`src/rtl/neureka_package.sv`:
```
// Shared constants and the FSM state type for the NEureka bit-serial column.
package neureka_package;

  localparam int unsigned NEUREKA_COLUMN_SIZE = 9;
  localparam int unsigned NEUREKA_QA_IN       = 8;
  localparam int unsigned NEUREKA_QW_MAX      = 8;

  // IDLE means the plane counter is zero; ACCUM means a result is in progress.
  typedef enum logic {
    IDLE  = 1'b0,
    ACCUM = 1'b1
  } column_state_e;

  function automatic int unsigned clog2_min1(input int unsigned v);
    return (v > 1) ? $clog2(v) : 1;
  endfunction

endpackage

```
`src/rtl/neureka_bitserial_column_if.sv`:
```
// Activation, weight-plane and result streams of the bit-serial column.
interface neureka_bitserial_column_if #(
  parameter int unsigned COLUMN_SIZE = neureka_package::NEUREKA_COLUMN_SIZE,
  parameter int unsigned QA_IN       = neureka_package::NEUREKA_QA_IN,
  parameter int unsigned QW_MAX      = neureka_package::NEUREKA_QW_MAX
);
  localparam int unsigned OUT_W = QA_IN + $clog2(COLUMN_SIZE) + QW_MAX + 1;

  logic [COLUMN_SIZE*QA_IN-1:0] act_data_i;
  logic                         act_valid_i;
  logic                         act_ready_o;
  logic [COLUMN_SIZE-1:0]       wgt_data_i;
  logic                         wgt_valid_i;
  logic                         wgt_ready_o;
  logic [OUT_W-1:0]             res_data_o;
  logic                         res_valid_o;
  logic                         res_ready_i;

  modport master (
    output act_data_i, act_valid_i, wgt_data_i, wgt_valid_i, res_ready_i,
    input  act_ready_o, wgt_ready_o, res_data_o, res_valid_o
  );

  modport slave (
    input  act_data_i, act_valid_i, wgt_data_i, wgt_valid_i, res_ready_i,
    output act_ready_o, wgt_ready_o, res_data_o, res_valid_o
  );

endinterface

```
`src/rtl/neureka_column_adder_tree.sv`:
```
// Masked lane sum: adds every activation whose weight bit (or offset) and lane enable are set.
module neureka_column_adder_tree
  import neureka_package::*;
#(
  parameter int unsigned COLUMN_SIZE = NEUREKA_COLUMN_SIZE,
  parameter int unsigned QA_IN       = NEUREKA_QA_IN
) (
  input  logic [COLUMN_SIZE*QA_IN-1:0]             act_i,
  input  logic [COLUMN_SIZE-1:0]                   wgt_i,
  input  logic                                     offset_i,
  input  logic [COLUMN_SIZE-1:0]                   mask_i,
  output logic [QA_IN+$clog2(COLUMN_SIZE)-1:0]     sum_o
);
  localparam int unsigned SUM_W = QA_IN + $clog2(COLUMN_SIZE);

  always_comb begin
    sum_o = '0;
    for (int unsigned i = 0; i < COLUMN_SIZE; i++) begin
      if (mask_i[i] & (wgt_i[i] | offset_i)) begin
        sum_o = sum_o + SUM_W'(act_i[i*QA_IN +: QA_IN]);
      end
    end
  end

endmodule

```
`src/rtl/neureka_bitserial_column.sv`:
```
// Bit-serial weight x activation column: one weight bit-plane per beat, shifted
// accumulation into a signed result with optional pipe register before the accumulator.
module neureka_bitserial_column
  import neureka_package::*;
#(
  parameter int unsigned COLUMN_SIZE = NEUREKA_COLUMN_SIZE,
  parameter int unsigned QA_IN       = NEUREKA_QA_IN,
  parameter int unsigned QW_MAX      = NEUREKA_QW_MAX,
  parameter int unsigned PIPELINE    = 1
) (
  input  logic                         clk_i,
  input  logic                         rst_ni,
  input  logic                         clear_i,
  input  logic                         enable_i,
  input  logic [$clog2(QW_MAX+1)-1:0]  wgt_bits_i,
  input  logic                         signed_w_i,
  input  logic                         weight_offset_i,
  input  logic [COLUMN_SIZE-1:0]       lane_mask_i,
  neureka_bitserial_column_if.slave    bus
);
  localparam int unsigned SUM_W = QA_IN + $clog2(COLUMN_SIZE);
  localparam int unsigned OUT_W = SUM_W + QW_MAX + 1;
  localparam int unsigned NBW   = $clog2(QW_MAX + 1);
  localparam int unsigned BW    = clog2_min1(QW_MAX);

  column_state_e    state_q, state_d;
  logic [BW-1:0]    b_q, b_d;
  logic [NBW-1:0]   n_q, n_d, n_in, cur_n;
  logic             signed_q, signed_d, cur_signed;
  logic             ready, accept;
  logic             beat_first, beat_last;
  logic [SUM_W-1:0] lane_sum;

  logic             stg_vld, stg_first, stg_last, stg_neg;
  logic [BW-1:0]    stg_shift;
  logic [SUM_W-1:0] stg_sum;

  logic [OUT_W-1:0] acc_q, acc_d, acc_next, term, base;
  logic [OUT_W-1:0] res_data_q, res_data_d;
  logic             res_valid_q, res_valid_d;

  assign ready  = rst_ni & enable_i & ~clear_i & (~res_valid_q | bus.res_ready_i);
  assign accept = bus.act_valid_i & bus.wgt_valid_i & ready;

  neureka_column_adder_tree #(
    .COLUMN_SIZE (COLUMN_SIZE),
    .QA_IN       (QA_IN)
  ) u_adder_tree (
    .act_i    (bus.act_data_i),
    .wgt_i    (bus.wgt_data_i),
    .offset_i (weight_offset_i),
    .mask_i   (lane_mask_i),
    .sum_o    (lane_sum)
  );

  always_comb begin
    n_in = wgt_bits_i;
    if (wgt_bits_i == '0) begin
      n_in = NBW'(1);
    end else if (32'(wgt_bits_i) > QW_MAX) begin
      n_in = NBW'(QW_MAX);
    end
  end

  // Plane count and signedness follow the live inputs only on the first beat.
  assign beat_first = (state_q == IDLE);
  assign cur_n      = beat_first ? n_in : n_q;
  assign cur_signed = beat_first ? signed_w_i : signed_q;
  assign beat_last  = (NBW'(b_q) == cur_n - NBW'(1));

  always_comb begin
    state_d  = state_q;
    b_d      = b_q;
    n_d      = n_q;
    signed_d = signed_q;
    if (clear_i) begin
      state_d = IDLE;
      b_d     = '0;
    end else if (accept) begin
      if (beat_first) begin
        n_d      = n_in;
        signed_d = signed_w_i;
      end
      if (beat_last) begin
        state_d = IDLE;
        b_d     = '0;
      end else begin
        state_d = ACCUM;
        b_d     = b_q + BW'(1);
      end
    end
  end

  if (PIPELINE != 0) begin : g_pipe
    logic             vld_q, vld_d, first_q, first_d, last_q, last_d, neg_q, neg_d;
    logic [BW-1:0]    shift_q, shift_d;
    logic [SUM_W-1:0] sum_q, sum_d;

    always_comb begin
      vld_d   = vld_q;
      first_d = first_q;
      last_d  = last_q;
      neg_d   = neg_q;
      shift_d = shift_q;
      sum_d   = sum_q;
      if (clear_i) begin
        vld_d   = 1'b0;
        first_d = 1'b0;
        last_d  = 1'b0;
        neg_d   = 1'b0;
        shift_d = '0;
        sum_d   = '0;
      end else if (ready) begin
        vld_d   = accept;
        first_d = beat_first;
        last_d  = beat_last;
        neg_d   = cur_signed & beat_last;
        shift_d = b_q;
        sum_d   = lane_sum;
      end
    end

    always_ff @(posedge clk_i or negedge rst_ni) begin
      if (!rst_ni) begin
        vld_q   <= 1'b0;
        first_q <= 1'b0;
        last_q  <= 1'b0;
        neg_q   <= 1'b0;
        shift_q <= '0;
        sum_q   <= '0;
      end else begin
        vld_q   <= vld_d;
        first_q <= first_d;
        last_q  <= last_d;
        neg_q   <= neg_d;
        shift_q <= shift_d;
        sum_q   <= sum_d;
      end
    end

    assign stg_vld   = vld_q;
    assign stg_first = first_q;
    assign stg_last  = last_q;
    assign stg_neg   = neg_q;
    assign stg_shift = shift_q;
    assign stg_sum   = sum_q;
  end else begin : g_nopipe
    assign stg_vld   = accept;
    assign stg_first = beat_first;
    assign stg_last  = beat_last;
    assign stg_neg   = cur_signed & beat_last;
    assign stg_shift = b_q;
    assign stg_sum   = lane_sum;
  end

  // The first plane overwrites, so no separate accumulator clear is needed between results.
  assign term     = OUT_W'(stg_sum) << stg_shift;
  assign base     = stg_first ? '0 : acc_q;
  assign acc_next = stg_neg ? (base - term) : (base + term);

  always_comb begin
    acc_d       = acc_q;
    res_data_d  = res_data_q;
    res_valid_d = res_valid_q;
    if (clear_i) begin
      acc_d       = '0;
      res_data_d  = '0;
      res_valid_d = 1'b0;
    end else if (ready) begin
      if (stg_vld) begin
        acc_d = acc_next;
      end
      if (stg_vld & stg_last) begin
        res_data_d  = acc_next;
        res_valid_d = 1'b1;
      end else if (bus.res_ready_i) begin
        res_valid_d = 1'b0;
      end
    end
  end

  always_ff @(posedge clk_i or negedge rst_ni) begin
    if (!rst_ni) begin
      state_q     <= IDLE;
      b_q         <= '0;
      n_q         <= NBW'(1);
      signed_q    <= 1'b0;
      acc_q       <= '0;
      res_data_q  <= '0;
      res_valid_q <= 1'b0;
    end else begin
      state_q     <= state_d;
      b_q         <= b_d;
      n_q         <= n_d;
      signed_q    <= signed_d;
      acc_q       <= acc_d;
      res_data_q  <= res_data_d;
      res_valid_q <= res_valid_d;
    end
  end

  assign bus.act_ready_o = ready;
  assign bus.wgt_ready_o = ready;
  assign bus.res_data_o  = res_data_q;
  assign bus.res_valid_o = res_valid_q;

endmodule

```
`src/flat_wrapper.sv`:
```
// flat-port wrapper written by rule: the top's interface ports become plain ports
module neureka_bitserial_column_flat import neureka_package::*;
#(
  parameter int unsigned COLUMN_SIZE = NEUREKA_COLUMN_SIZE,
  parameter int unsigned QA_IN       = NEUREKA_QA_IN,
  parameter int unsigned QW_MAX      = NEUREKA_QW_MAX,
  parameter int unsigned PIPELINE    = 1
)
  (clk_i, rst_ni, clear_i, enable_i, wgt_bits_i, signed_w_i, weight_offset_i, lane_mask_i, bus_act_data_i, bus_act_valid_i, bus_wgt_data_i, bus_wgt_valid_i, bus_res_ready_i, bus_act_ready_o, bus_wgt_ready_o, bus_res_data_o, bus_res_valid_o);
  neureka_bitserial_column_if #(.COLUMN_SIZE(COLUMN_SIZE), .QA_IN(QA_IN), .QW_MAX(QW_MAX)) bus_i ();
  input  logic clk_i;
  input  logic rst_ni;
  input  logic clear_i;
  input  logic enable_i;
  input  logic [$clog2(QW_MAX+1)-1:0] wgt_bits_i;
  input  logic signed_w_i;
  input  logic weight_offset_i;
  input  logic [COLUMN_SIZE-1:0] lane_mask_i;
  input wire logic [$bits(bus_i.act_data_i)-1:0] bus_act_data_i;
  input wire logic [$bits(bus_i.act_valid_i)-1:0] bus_act_valid_i;
  input wire logic [$bits(bus_i.wgt_data_i)-1:0] bus_wgt_data_i;
  input wire logic [$bits(bus_i.wgt_valid_i)-1:0] bus_wgt_valid_i;
  input wire logic [$bits(bus_i.res_ready_i)-1:0] bus_res_ready_i;
  output wire logic [$bits(bus_i.act_ready_o)-1:0] bus_act_ready_o;
  output wire logic [$bits(bus_i.wgt_ready_o)-1:0] bus_wgt_ready_o;
  output wire logic [$bits(bus_i.res_data_o)-1:0] bus_res_data_o;
  output wire logic [$bits(bus_i.res_valid_o)-1:0] bus_res_valid_o;
  assign bus_i.act_data_i = bus_act_data_i;
  assign bus_i.act_valid_i = bus_act_valid_i;
  assign bus_i.wgt_data_i = bus_wgt_data_i;
  assign bus_i.wgt_valid_i = bus_wgt_valid_i;
  assign bus_i.res_ready_i = bus_res_ready_i;
  assign bus_act_ready_o = bus_i.act_ready_o;
  assign bus_wgt_ready_o = bus_i.wgt_ready_o;
  assign bus_res_data_o = bus_i.res_data_o;
  assign bus_res_valid_o = bus_i.res_valid_o;
  neureka_bitserial_column #(.COLUMN_SIZE(COLUMN_SIZE), .QA_IN(QA_IN), .QW_MAX(QW_MAX), .PIPELINE(PIPELINE)) u_core (.clk_i(clk_i), .rst_ni(rst_ni), .clear_i(clear_i), .enable_i(enable_i), .wgt_bits_i(wgt_bits_i), .signed_w_i(signed_w_i), .weight_offset_i(weight_offset_i), .lane_mask_i(lane_mask_i), .bus(bus_i));
endmodule
```
`config.mk`:
```
export PLATFORM = ihp-sg13g2
export DESIGN_NAME = neureka_bitserial_column_flat
export DESIGN_NICKNAME = d
export VERILOG_FILES = /design/src/rtl/neureka_package.sv /design/src/rtl/neureka_bitserial_column_if.sv /design/src/rtl/neureka_column_adder_tree.sv /design/src/rtl/neureka_bitserial_column.sv /design/src/flat_wrapper.sv
export SDC_FILE = /design/constraint.sdc
export NUM_CORES = 1
export LEC_CHECK = 0
export ABC_AREA = 1
export BUFFER_PORTS_ARGS = -buffer_cell sg13g2_buf_2
export CAP_MARGIN = 5
export CORE_ASPECT_RATIO = 0.5
export CORE_MARGIN = 20
export CORE_UTILIZATION = 36
export DETAILED_ROUTE_END_ITERATION = 8
export SLEW_MARGIN = 40
export SYNTH_ARGS = -nofsm -noshare
export SYNTH_HDL_FRONTEND = slang
export SYNTH_SLANG_ARGS = --single-unit
```
`constraint.sdc`:
```
create_clock -name clk_i -period 13.7 [get_ports clk_i]
set_clock_uncertainty 0.2 [all_clocks]
set_input_delay 2.74 -clock clk_i [delete_from_list [all_inputs] [get_ports clk_i]]
set_output_delay 2.74 -clock clk_i [all_outputs]
set_load 0.05 [all_outputs]
```
==> results of run 1 <==
[sequential cells by signal, summed over array words and instances, names as in the netlist]
signal                  cells
u_core.g_pipe.shift_q       3
u_core.state_q              1
u_core.g_pipe.neg_q         1
u_core.g_pipe.last_q        1
u_core.g_pipe.first_q       1
u_core.signed_q             1
u_core.n_q                  4
u_core.g_pipe.sum_q        12
u_core.b_q                  3
u_core.bus.res_valid_o      1
u_core.acc_q               21
u_core.g_pipe.vld_q         1
u_core.bus.res_data_o      21
[synth_stat cells, drive strengths merged]
library cell / n / area [um^2]
mux2: 3 / 54.43
nand2: 476 / 3712
xor2: 14 / 203.2
nand3b: 9 / 114.3
xnor2: 46 / 667.7
and2: 4 / 36.29
inv: 179 / 985.2
nand3: 255 / 2313
or3: 1 / 12.70
a21o: 14 / 177.8
buf: 54 / 479.0
nand2b: 31 / 297.6
a21oi: 94 / 880.0
a22oi: 6 / 65.09
dfrbpq: 71 / 3478
and3: 4 / 50.80
nor3: 10 / 105.2
nor2: 59 / 435.5
nor4: 1 / 10.89
nor2b: 16 / 148.8
o21ai: 143 / 1297
or2: 2 / 18.14
[power by group through the flow]
stage          clock (uW)  combinational, uW  sequential, uW
4_1_cts               258                458             380
6_report              255                456             379
3_5_place_dp            0                457             381
5_1_grt               267                517             384
2_1_floorplan           0                327             416
3_3_place_gp            0                451             381
[metrics by stage]
step / hold slack, ps / cell area [um^2]
2_1_floorplan: 65.76 / 15540
6_report: 83.72 / 17480
4_1_cts: 88.32 / 17480
3_5_place_dp: 80.60 / 16660
5_1_grt: 95.77 / 17480
3_3_place_gp: 78.63 / 16660
[cell families (layout without fill, tap and decap cells)]
group | count (synthesis) | in the layout | synth area share
mux | 3 | 3 | 0.003502
simple gates | 868 | 868 | 0.4668
buf+inv | 233 | 393 | 0.09420
flops | 71 | 71 | 0.2238
compound gates | 257 | 257 | 0.1557
xor+xnor | 60 | 60 | 0.05603
[critical path: cells and delay by family]
family | cells | cell delay, ps
buffers and inverters | 3 | 320
AND/OR/NAND/NOR | 41 | 3160
AO/OA/AOI/OAI | 5 | 690
[worst paths after layout]
path	from	to	cells past startpoint
setup reg to reg	u_core.g_pipe.shift_q[1]$_DFFE_PN0P_	u_core.acc_q[20]$_DFFE_PN0P_	42
hold reg to reg	u_core.bus.res_data_o[8]$_DFFE_PN0P_	u_core.bus.res_data_o[8]$_DFFE_PN0P_	2
max in group asynchronous	rst_ni	u_core.g_pipe.sum_q[5]$_DFFE_PN0P_	5
min in group asynchronous	rst_ni	u_core.acc_q[20]$_DFFE_PN0P_	2
setup / recovery	weight_offset_i	u_core.g_pipe.sum_q[10]$_DFFE_PN0P_	49
hold / removal	u_core.bus.res_data_o[8]$_DFFE_PN0P_	u_core.bus.res_data_o[8]$_DFFE_PN0P_	2
[area by class of cell]
class | instances | area share
multi-input combinational | 1188 | 0.6066
sequential | 71 | 0.1990
timing repair buffer | 188 | 0.09114
inverter | 179 | 0.05637
clock buffer | 17 | 0.04412
clock inverter | 9 | 0.002803
[routing by layer]
metal	vias to the layer above	GRT usage	share of wire	wire length, um
Metal4	0	0	0.014	408
Metal2	3885	0.1653	0.57	17180
Metal5	-	0	0	0
Metal1	5200	-	-	-
Metal3	68	0.09812	0.41	12450
==> impl_metrics.csv, run 1 <==
group,metric,value,unit
run_status,status,"finished with violations",
run_status,violations,"fanout limit",
finish,multi_input_area,10600,um^2
placed_design,place_congestion,0.5053,
global_route,antenna_found_initial,0,
clock_network,cts_hold_buf,0,
clock_network,cts-root-buf,"buf_16",
power_and_ir_drop,power,1090,uW
worst_setup_path,cp_common_cell,"nand2_2",
drt,drt_wl_total,30040,um
die,core_area,42130,um^2
global_route,grt_pass1_wl,49640,um
drt,avgRoutedWirePerCell,18.18,um
power_and_ir_drop,seqPwrFrac,0.348,
clock_network,clk-insertion-delay-late,220,ps
sta,max_slew.worst_pin.slew,509.2,ps
die,rows,38,
clock_network,cts-htree-levels,4,
finish,final_cell_mix,"nand2_1, nand3_1, inv_1",
die,initial_core_util,0.3690,
sta,rsz0062_at_grt,"false",
die,die_area,62410,um^2
die,io_pins,127,
finish,nNetsFinal,1748,
power_and_ir_drop,power.leakage,1.593,uW
clock_network,cts_buffers,17,
clock_network,cts_setup_buffers,0,
finish,register_area,3478,um^2
drt,drt_iter0_drc,344,
worst_setup_path,slowest_delay,190,ps
sta,maxSlewHeadroom,0.7969,
logic_synthesis,syn_nets,1595,
job,max_cap_violations,0,
power_and_ir_drop,power_frac_clock,0.234,
drt,via_per_inst,5.541,
finish,stdcell_count,1652,
worst_setup_path,crit_path_start_kind,"input pin",
die,nWellTaps,0,
logic_synthesis,ys_ff_latch,71,
worst_setup_path,slowest_stage,"o21ai_1",
sta,finalWorstPathRequiredPeriod,6995,ps
finish,postLayoutCoreUtil,0.4149,
sta,finalCritPeriodShare,0.5106,
sta,slew_violations,0,
power_and_ir_drop,pwr_density_cell,62.35,nW/um^2
sta,tns,0,ps
logic_synthesis,avgSynthCellArea,10.42,um^2
clock_network,cts_resized,0,
worst_setup_path,arrival,6900,ps
sta,final-setup-viol-count,0,
power_and_ir_drop,power.internal,710.8,uW
finish,fill_cells,2863,
drt,drtAntennaViolNets,0,
clock_network,cts_buffer_depth,2,
finish,drive_above_1_share,0.1398,
worst_setup_path,worst-setup-path-type,"in2reg",
worst_setup_path,end_kind,"register",
die,dieWidth,333.9,um
sta,fmax,143.0,MHz
placed_design,dp.cells,1626,
global_route,grt_max_degree,17,
sta,drv_fanout,1,
logic_synthesis,syn_area,15540,um^2
worst_setup_path,cp_max_fo,8,
power_and_ir_drop,switchingPower,377.3,uW
drt,first_pass_iters,4,
clock_network,cts_sinks,71,
logic_synthesis,ys.warnings.count,1,
global_route,overflow,0,
worst_setup_path,r2r_slack,9450,ps
min_path,hold_path_class,"reg2reg",
placed_design,post-dp-hpwl,25580,um
sta,worst_slack,6705,ps
worst_setup_path,worstPathRequired,13600,ps
global_route,gr-usage-all-layers,0.06378,
power_and_ir_drop,vdd_drop_max,2.937,mV
finish,final_common_cell,"nand2_1",
logic_synthesis,synth_cells,1492,
global_route,grt_pass1_vias,9163,
clock_network,cts_tree,"built",
placed_design,dp_slack,6476,ps
die,die_h,186.9,um
power_and_ir_drop,p_sw_frac,0.3463,
placed_design,port-buffer-count,126,
finish,area_growth,12.44,%
clock_network,cts.reportedPaths.clkPinSlew,20,ps
drt,drc,0,
sta,hold_viol,0,
logic_synthesis,yosysUniqueCellTypes,34,
logic_synthesis,seq_area_frac_synth,0.2238,
finish,num_antenna_cells,0,
power_and_ir_drop,combPwrFrac,0.418,
drt,vias,9153,
(Power assumes the default switching activity.)
==> inputs of run 2 (changes only) <==
--- a/config.mk
+++ b/config.mk
@@ -5,7 +5,7 @@
 export SDC_FILE = /design/constraint.sdc
 export NUM_CORES = 1
 export LEC_CHECK = 0
-export ABC_AREA = 1
+export ABC_AREA = 0
 export BUFFER_PORTS_ARGS = -buffer_cell sg13g2_buf_2
 export CAP_MARGIN = 5
 export CORE_ASPECT_RATIO = 0.5
==> constraint.sdc (replaced) <==
create_clock -name clk_i -period 6.41 [get_ports clk_i]
set_clock_uncertainty 0.2 [all_clocks]
set_input_delay 1.282 -clock clk_i [delete_from_list [all_inputs] [get_ports clk_i]]
set_output_delay 1.282 -clock clk_i [all_outputs]
set_load 0.05 [all_outputs]
==> run 2 against run 1 <==
Critical path depth decreased by 18. Largest cell class unchanged. Design area increased by 34%. The run still ends with fanout limit unresolved. Critical endpoint is now u_core.g_pipe.sum_q[11]$_DFFE_PN0P_. Power increased to 2.7 times the previous value. Register-to-register slack got worse by 7900 ps. Combinational power increased to 3.8 times the previous value. Wire length increased by 58%. Via count increased by 44%.
==> impl_metrics.csv, run 2 <==
group,metric,value,unit
job,max_cap_violations,0,
logic_synthesis,yosys.area.top_type,"dfrbpq_1",
sta,maxSlewHeadroom,0.8437,
clock_network,cts_buffers,17,
sta,fmax,165.9,MHz
clock_network,cts-htree-levels,4,
power_and_ir_drop,power.internal,1785,uW
sta,slew_violations,0,
finish,area_growth,2.551,%
drt,via_per_inst,6.494,
global_route,overflow,0,
drt,drtAntennaViolNets,0,
worst_setup_path,worstPathRequired,6300,ps
run_status,violations,"fanout limit",
worst_setup_path,arrival,5920,ps
worst_setup_path,crit_path_start_kind,"input pin",
finish,fill_cells,4123,
worst_setup_path,slowest_stage,"or4_1",
logic_synthesis,ys.flop_type,"dfrbpq_1",
logic_synthesis,synth_cells,2001,
logic_synthesis,ys.warnings.count,1,
sta,worst_slack,381.5,ps
drt,vias,13160,
clock_network,cts-root-buf,"buf_16",
logic_synthesis,yosysUniqueCellTypes,36,
worst_setup_path,worst-setup-path-type,"in2reg",
logic_synthesis,seq_area_frac_synth,0.1528,
worst_setup_path,cp_max_fo,6,
finish,final_cell_mix,"nand2_1, nor2_1, a21oi_1",
sta,finalWorstPathRequiredPeriod,6028,ps
min_path,hold_path_class,"reg2reg",
drt,avgRoutedWirePerCell,23.37,um
sta,final-setup-viol-count,0,
logic_synthesis,synth_area_leaders,"dfrbpq_1, mux2_1, a21oi_1, nand2_1, nor2_1",
logic_synthesis,synth_top_area_frac,0.1528,
sta,finalCritPeriodShare,0.9405,
die,initial_core_util,0.3685,
placed_design,dp_slack,-7.895,ps
finish,num_antenna_cells,0,
power_and_ir_drop,power_frac_clock,0.183,
worst_setup_path,end_kind,"register",
sta,rsz0062_at_grt,"false",
die,dieWidth,395.6,um
die,die_area,86160,um^2
power_and_ir_drop,power.leakage,2.478,uW
run_status,status,"finished with violations",
power_and_ir_drop,vdd_drop_max,2.500,mV
logic_synthesis,synthTopCellsByCount,"nand2_1, nor2_1, buf_1",
power_and_ir_drop,switchingPower,1189,uW
logic_synthesis,syn_nets,2104,
die,io_pins,127,
sta,drv_fanout,1,
die,nWellTaps,0,
finish,nNetsFinal,2123,
finish,postLayoutCoreUtil,0.3779,
die,die_h,217.8,um
power_and_ir_drop,seqPwrFrac,0.231,
sta,max_slew.worst_pin.slew,391.9,ps
die,core_area,61760,um^2
clock_network,cts.reportedPaths.clkPinSlew,20,ps
logic_synthesis,avgSynthCellArea,11.37,um^2
placed_design,post-dp-hpwl,39330,um
logic_synthesis,ys_ff_latch,71,
placed_design,port-buffer-count,126,
clock_network,cts_buffer_depth,2,
clock_network,cts_sinks,71,
power_and_ir_drop,p_sw_frac,0.3996,
worst_setup_path,slowest_delay,300,ps
drt,drt_iter0_drc,691,
finish,drive_above_1_share,0.09028,
worst_setup_path,critPathTopFamily,"compound AO/OA/AOI/OAI gates",
global_route,gr-usage-all-layers,0.06888,
placed_design,place_congestion,0.4973,
drt,drt_wl_total,47360,um
global_route,grt_pass1_vias,12790,
power_and_ir_drop,pwr_density_cell,127.5,nW/um^2
clock_network,clk-insertion-delay-late,220,ps
logic_synthesis,syn_area,22760,um^2
clock_network,cts_tree,"built",
global_route,grt_pass1_wl,75000,um
worst_setup_path,path_buf_inv,7,
drt,drc,0,
power_and_ir_drop,combPwrFrac,0.585,
global_route,grt_max_degree,17,
global_route,antenna_found_initial,0,
sta,hold_viol,0,
drt,first_pass_iters,5,
die,rows,46,
[run 2: kinds of logic after synthesis]
kind of cell	Yosys count	share of synthesized area
AND/OR/NAND/NOR	952	0.3873
AO/OA/AOI/OAI	428	0.1896
buffers and inverters	352	0.1288
XOR/XNOR	114	0.07271
multiplexers	84	0.06880
flip-flops	71	0.1528
[run 2: repair_timing]
| item | in CTS | in global routing |
|---|---|---|
| gates resized for setup | 0 | 5 |
| setup endpoints to repair | 0 | 5 |
| setup buffers | 0 | 25 |
| hold buffers | 0 | 0 |
[run 2: worst paths after layout]
kind	start	to	slack (ps)	cells after the start
worst max-delay path	weight_offset_i	u_core.g_pipe.sum_q[11]$_DFFE_PN0P_	380	31
worst min-delay path	u_core.bus.res_data_o[10]$_DFFE_PN0P_	u_core.bus.res_data_o[10]$_DFFE_PN0P_	90	2
worst max register to register	u_core.g_pipe.shift_q[0]$_DFFE_PN0P_	u_core.acc_q[20]$_DFFE_PN0P_	1560	26
worst min register to register	u_core.bus.res_data_o[10]$_DFFE_PN0P_	u_core.bus.res_data_o[10]$_DFFE_PN0P_	90	2
max in group asynchronous	rst_ni	u_core.bus.res_data_o[19]$_DFFE_PN0P_	4100	4
min in group asynchronous	rst_ni	u_core.bus.res_data_o[5]$_DFFE_PN0P_	1120	1
[run 2: power groups by stage]
stage | logic [uW] | registers, uW | clock network (uW)
floorplan | 1560 | 696 | 0
global placement | 1670 | 693 | 0
finish | 1740 | 689 | 545
CTS | 1700 | 689 | 552
detailed placement | 1700 | 694 | 0
global route | 1940 | 694 | 573
[run 2: worst min-delay path: cells and delay by family (launching register included)]
| family | cells | cell delay, ps |
|---|---|---|
| AO/OA/AOI/OAI | 1 | 50 |
| flip-flops | 1 | 170 |
| AND/OR/NAND/NOR | 1 | 30 |
[run 2: area by class of cell]
| cell class | count | area (um^2) | share of cell area |
|---|---|---|---|
| timing repair buffer | 269 | 2215 | 0.09492 |
| clock buffer | 17 | 771.1 | 0.03304 |
| inverter | 83 | 451.8 | 0.01936 |
| multi-input combinational | 1578 | 16380 | 0.7016 |
| clock inverter | 9 | 48.99 | 0.002099 |
| sequential | 71 | 3478 | 0.1490 |
[run 2: metal layers]
metal,wire length [um],track usage
Metal3,19850,0.1068
Metal2,26300,0.1751
Metal5,39,0
Metal4,1175,0.0001953
[run 2: stage by stage]
stage	hold slack (ps)	cell area [um^2]	setup TNS, ps	cells	power, uW
after global routing	117.9	23340	0	2027	3204
after CTS	98.57	23100	0	2002	2947
after floorplan	75.69	22760	0	2001	2252
after global placement	85.70	22280	0	1976	2367
after detailed placement	89.82	22280	-7.895	1976	2395
final	94.06	23340	0	2027	2976
==> inputs of run 3 (changes only) <==
--- a/config.mk
+++ b/config.mk
@@ -9,9 +9,10 @@
 export BUFFER_PORTS_ARGS = -buffer_cell sg13g2_buf_2
 export CAP_MARGIN = 5
 export CORE_ASPECT_RATIO = 0.5
-export CORE_MARGIN = 20
-export CORE_UTILIZATION = 36
+export CORE_MARGIN = 24
+export CORE_UTILIZATION = 58
 export DETAILED_ROUTE_END_ITERATION = 8
+export PLACE_DENSITY = 0.8
 export SLEW_MARGIN = 40
 export SYNTH_ARGS = -nofsm -noshare
 export SYNTH_HDL_FRONTEND = slang
==> run 3 against run 2 <==
The run still ends with fanout limit unresolved. Wire length fell by 4.6%. Utilization grew 24 points. Die area decreased by 28%. Sequential cell count unchanged. First-iteration DRC count rose by 9.1%. Clock-buffer cell count is the same. Worst hold slack worse by 0.64 ps. Clock power hardly changed. Register-to-register slack got worse by 60 ps. Global-route usage rose by 2.2 points. Power increased by 0.68%. Setup slack got worse by 45 ps. Critical path type unchanged. Largest power group unchanged.
==> impl_metrics.csv, run 3 (synthesized netlist as in run 2, its figures left out) <==
group,metric,value,unit
drt,via_per_inst,6.575,
drt,drtAntennaViolNets,0,
min_path,hold_path_class,"reg2reg",
sta,final-setup-viol-count,0,
sta,slew_violations,0,
worst_setup_path,worstPathRequired,6300,ps
global_route,antenna_found_initial,0,
clock_network,clk-insertion-delay-late,210,ps
die,rows,36,
finish,drive_above_1_share,0.08802,
finish,stdcell_count,2045,
drt,vias,13450,
clock_network,cts_buffers,17,
drt,drt_wl_total,45200,um
sta,drv_fanout,1,
die,initial_core_util,0.5977,
die,io_pins,127,
clock_network,cts_buffer_depth,2,
placed_design,placed_cell_area,22270,um^2
clock_network,cts_hold_buf,0,
placed_design,post-dp-hpwl,36660,um
global_route,overflow,0,
worst_setup_path,ff2ff_path_depth,26,
drt,drc,0,
clock_network,cts.reportedPaths.clkPinSlew,20,ps
worst_setup_path,arrival,5960,ps
sta,hold_viol,0,
run_status,status,"finished with violations",
sta,fmax,164.7,MHz
job,max_cap_violations,0,
worst_setup_path,slowest_delay,310,ps
die,die_area,61720,um^2
sta,maxSlewHeadroom,0.8177,
worst_setup_path,slowest_stage,"a221oi_1",
finish,final_cell_mix,"nand2_1, nor2_1, a21oi_1",
global_route,gr-usage-all-layers,0.09067,
worst_setup_path,r2r_start,"u_core.g_pipe.shift_q[0]$_DFFE_PN0P_",
die,nWellTaps,0,
drt,first_pass_iters,5,
power_and_ir_drop,vdd_drop_max,4.779,mV
die,core_area,38080,um^2
clock_network,cts_tree,"built",
global_route,grt_pass1_vias,12500,
power_and_ir_drop,power.leakage,1.017,uW
finish,num_antenna_cells,0,
worst_setup_path,crit_path_start_kind,"input pin",
sta,finalCritPeriodShare,0.9474,
power_and_ir_drop,power,2997,uW
placed_design,dp.cells,1974,
placed_design,place_congestion,0.4928,
worst_setup_path,crit_path_end,"u_core.g_pipe.sum_q[11]$_DFFE_PN0P_",
die,die_h,188.1,um
finish,nNetsFinal,2141,
worst_setup_path,critPathLaunch,"bus_act_data_i[0]",
power_and_ir_drop,pwr_density_cell,127.8,nW/um^2
sta,finalWorstPathRequiredPeriod,6073,ps
sta,hold_slack,93.42,ps
worst_setup_path,cp_max_fo,8,
clock_network,cts-root-buf,"buf_16",
placed_design,port-buffer-count,126,
global_route,grt_max_degree,17,
clock_network,cts_sinks,71,
worst_setup_path,r2r_slack,1500,ps
drt,avgRoutedWirePerCell,22.10,um
worst_setup_path,reg2reg_to,"u_core.bus.res_data_o[20]$_DFFE_PN0P_",
sta,max_slew.worst_pin.slew,457.1,ps
worst_setup_path,worst-setup-path-type,"in2reg",
clock_network,cts-htree-levels,4,
run_status,violations,"fanout limit",
drt,drt_iter0_drc,754,
die,dieWidth,328.1,um
finish,area_growth,3.037,%
global_route,grt_pass1_wl,72270,um
finish,stdcell_area,23450,um^2
worst_setup_path,end_kind,"register",
==> run 3: changes by cell type in the layout (fill, tap and decap cells not counted), sizes merged <==
cell  before  now
buf      286  304
==> run 3: worst min-delay path by stage <==
stage / start / endpoint / slack, ps / depth (start not counted)
floorplan: u_core.acc_q[1]$_DFFE_PN0P_ / u_core.acc_q[1]$_DFFE_PN0P_ / 80 / 2
global placement: u_core.bus.res_data_o[10]$_DFFE_PN0P_ / u_core.bus.res_data_o[10]$_DFFE_PN0P_ / 80 / 2
detailed placement: u_core.bus.res_data_o[2]$_DFFE_PN0P_ / u_core.bus.res_data_o[2]$_DFFE_PN0P_ / 90 / 2
CTS: u_core.bus.res_data_o[2]$_DFFE_PN0P_ / u_core.bus.res_data_o[2]$_DFFE_PN0P_ / 100 / 2
global route: u_core.bus.res_data_o[2]$_DFFE_PN0P_ / u_core.bus.res_data_o[2]$_DFFE_PN0P_ / 110 / 2
finish: u_core.bus.res_data_o[10]$_DFFE_PN0P_ / u_core.bus.res_data_o[10]$_DFFE_PN0P_ / 90 / 2
==> run 3: per-layer routing <==
layer   vias to the layer above  track usage  wire length [um]
Metal4                        0            0              1762
Metal5                        -            0                 0
Metal3                      369       0.1318             17950
Metal1                     7038            -                 -
Metal2                     6039       0.2423             25490
==> run 3: critical path: cells and delay by family <==
family | cells | cell delay (ps)
AO/OA/AOI/OAI | 11 | 1600
AND/OR/NAND/NOR | 9 | 1580
buffers and inverters | 6 | 630
multiplexers | 2 | 460
XOR/XNOR | 3 | 410
==> run 3: timing repair <==
item | 4_1_cts | 5_1_grt
gates resized for setup | 0 | 3
setup buffers | 0 | 45
endpoints found under the setup margin | 0 | 5
==> run 3: cell type report <==
type	count	area [um^2]
Multi-Input combinational cell	1578	16360
Fill cell	2160	14630
Sequential cell	71	3478
Timing Repair Buffer	287	2339
Clock buffer	17	771.1
Inverter	83	451.8
Clock inverter	9	48.99
==> run 3: report_power, final <==
| part | internal, uW | total (uW) | switching (uW) |
|---|---|---|---|
| Clock | 386 | 545 | 158 |
| Combinational | 743 | 1760 | 1020 |
| Sequential | 666 | 690 | 24.6 |
| Total | 1790 | 3000 | 1200 |
==> run 3: per-stage QoR <==
step	utilization	setup WS, ps	TNS [ps]
2_1_floorplan	-	675.0	0
4_1_cts	0.6063	168.4	0
5_1_grt	0.6158	-55.69	-114.2
3_5_place_dp	0.5847	-50.44	-87.43
3_3_place_gp	0.5847	163.9	0
6_report	0.6158	336.9	0
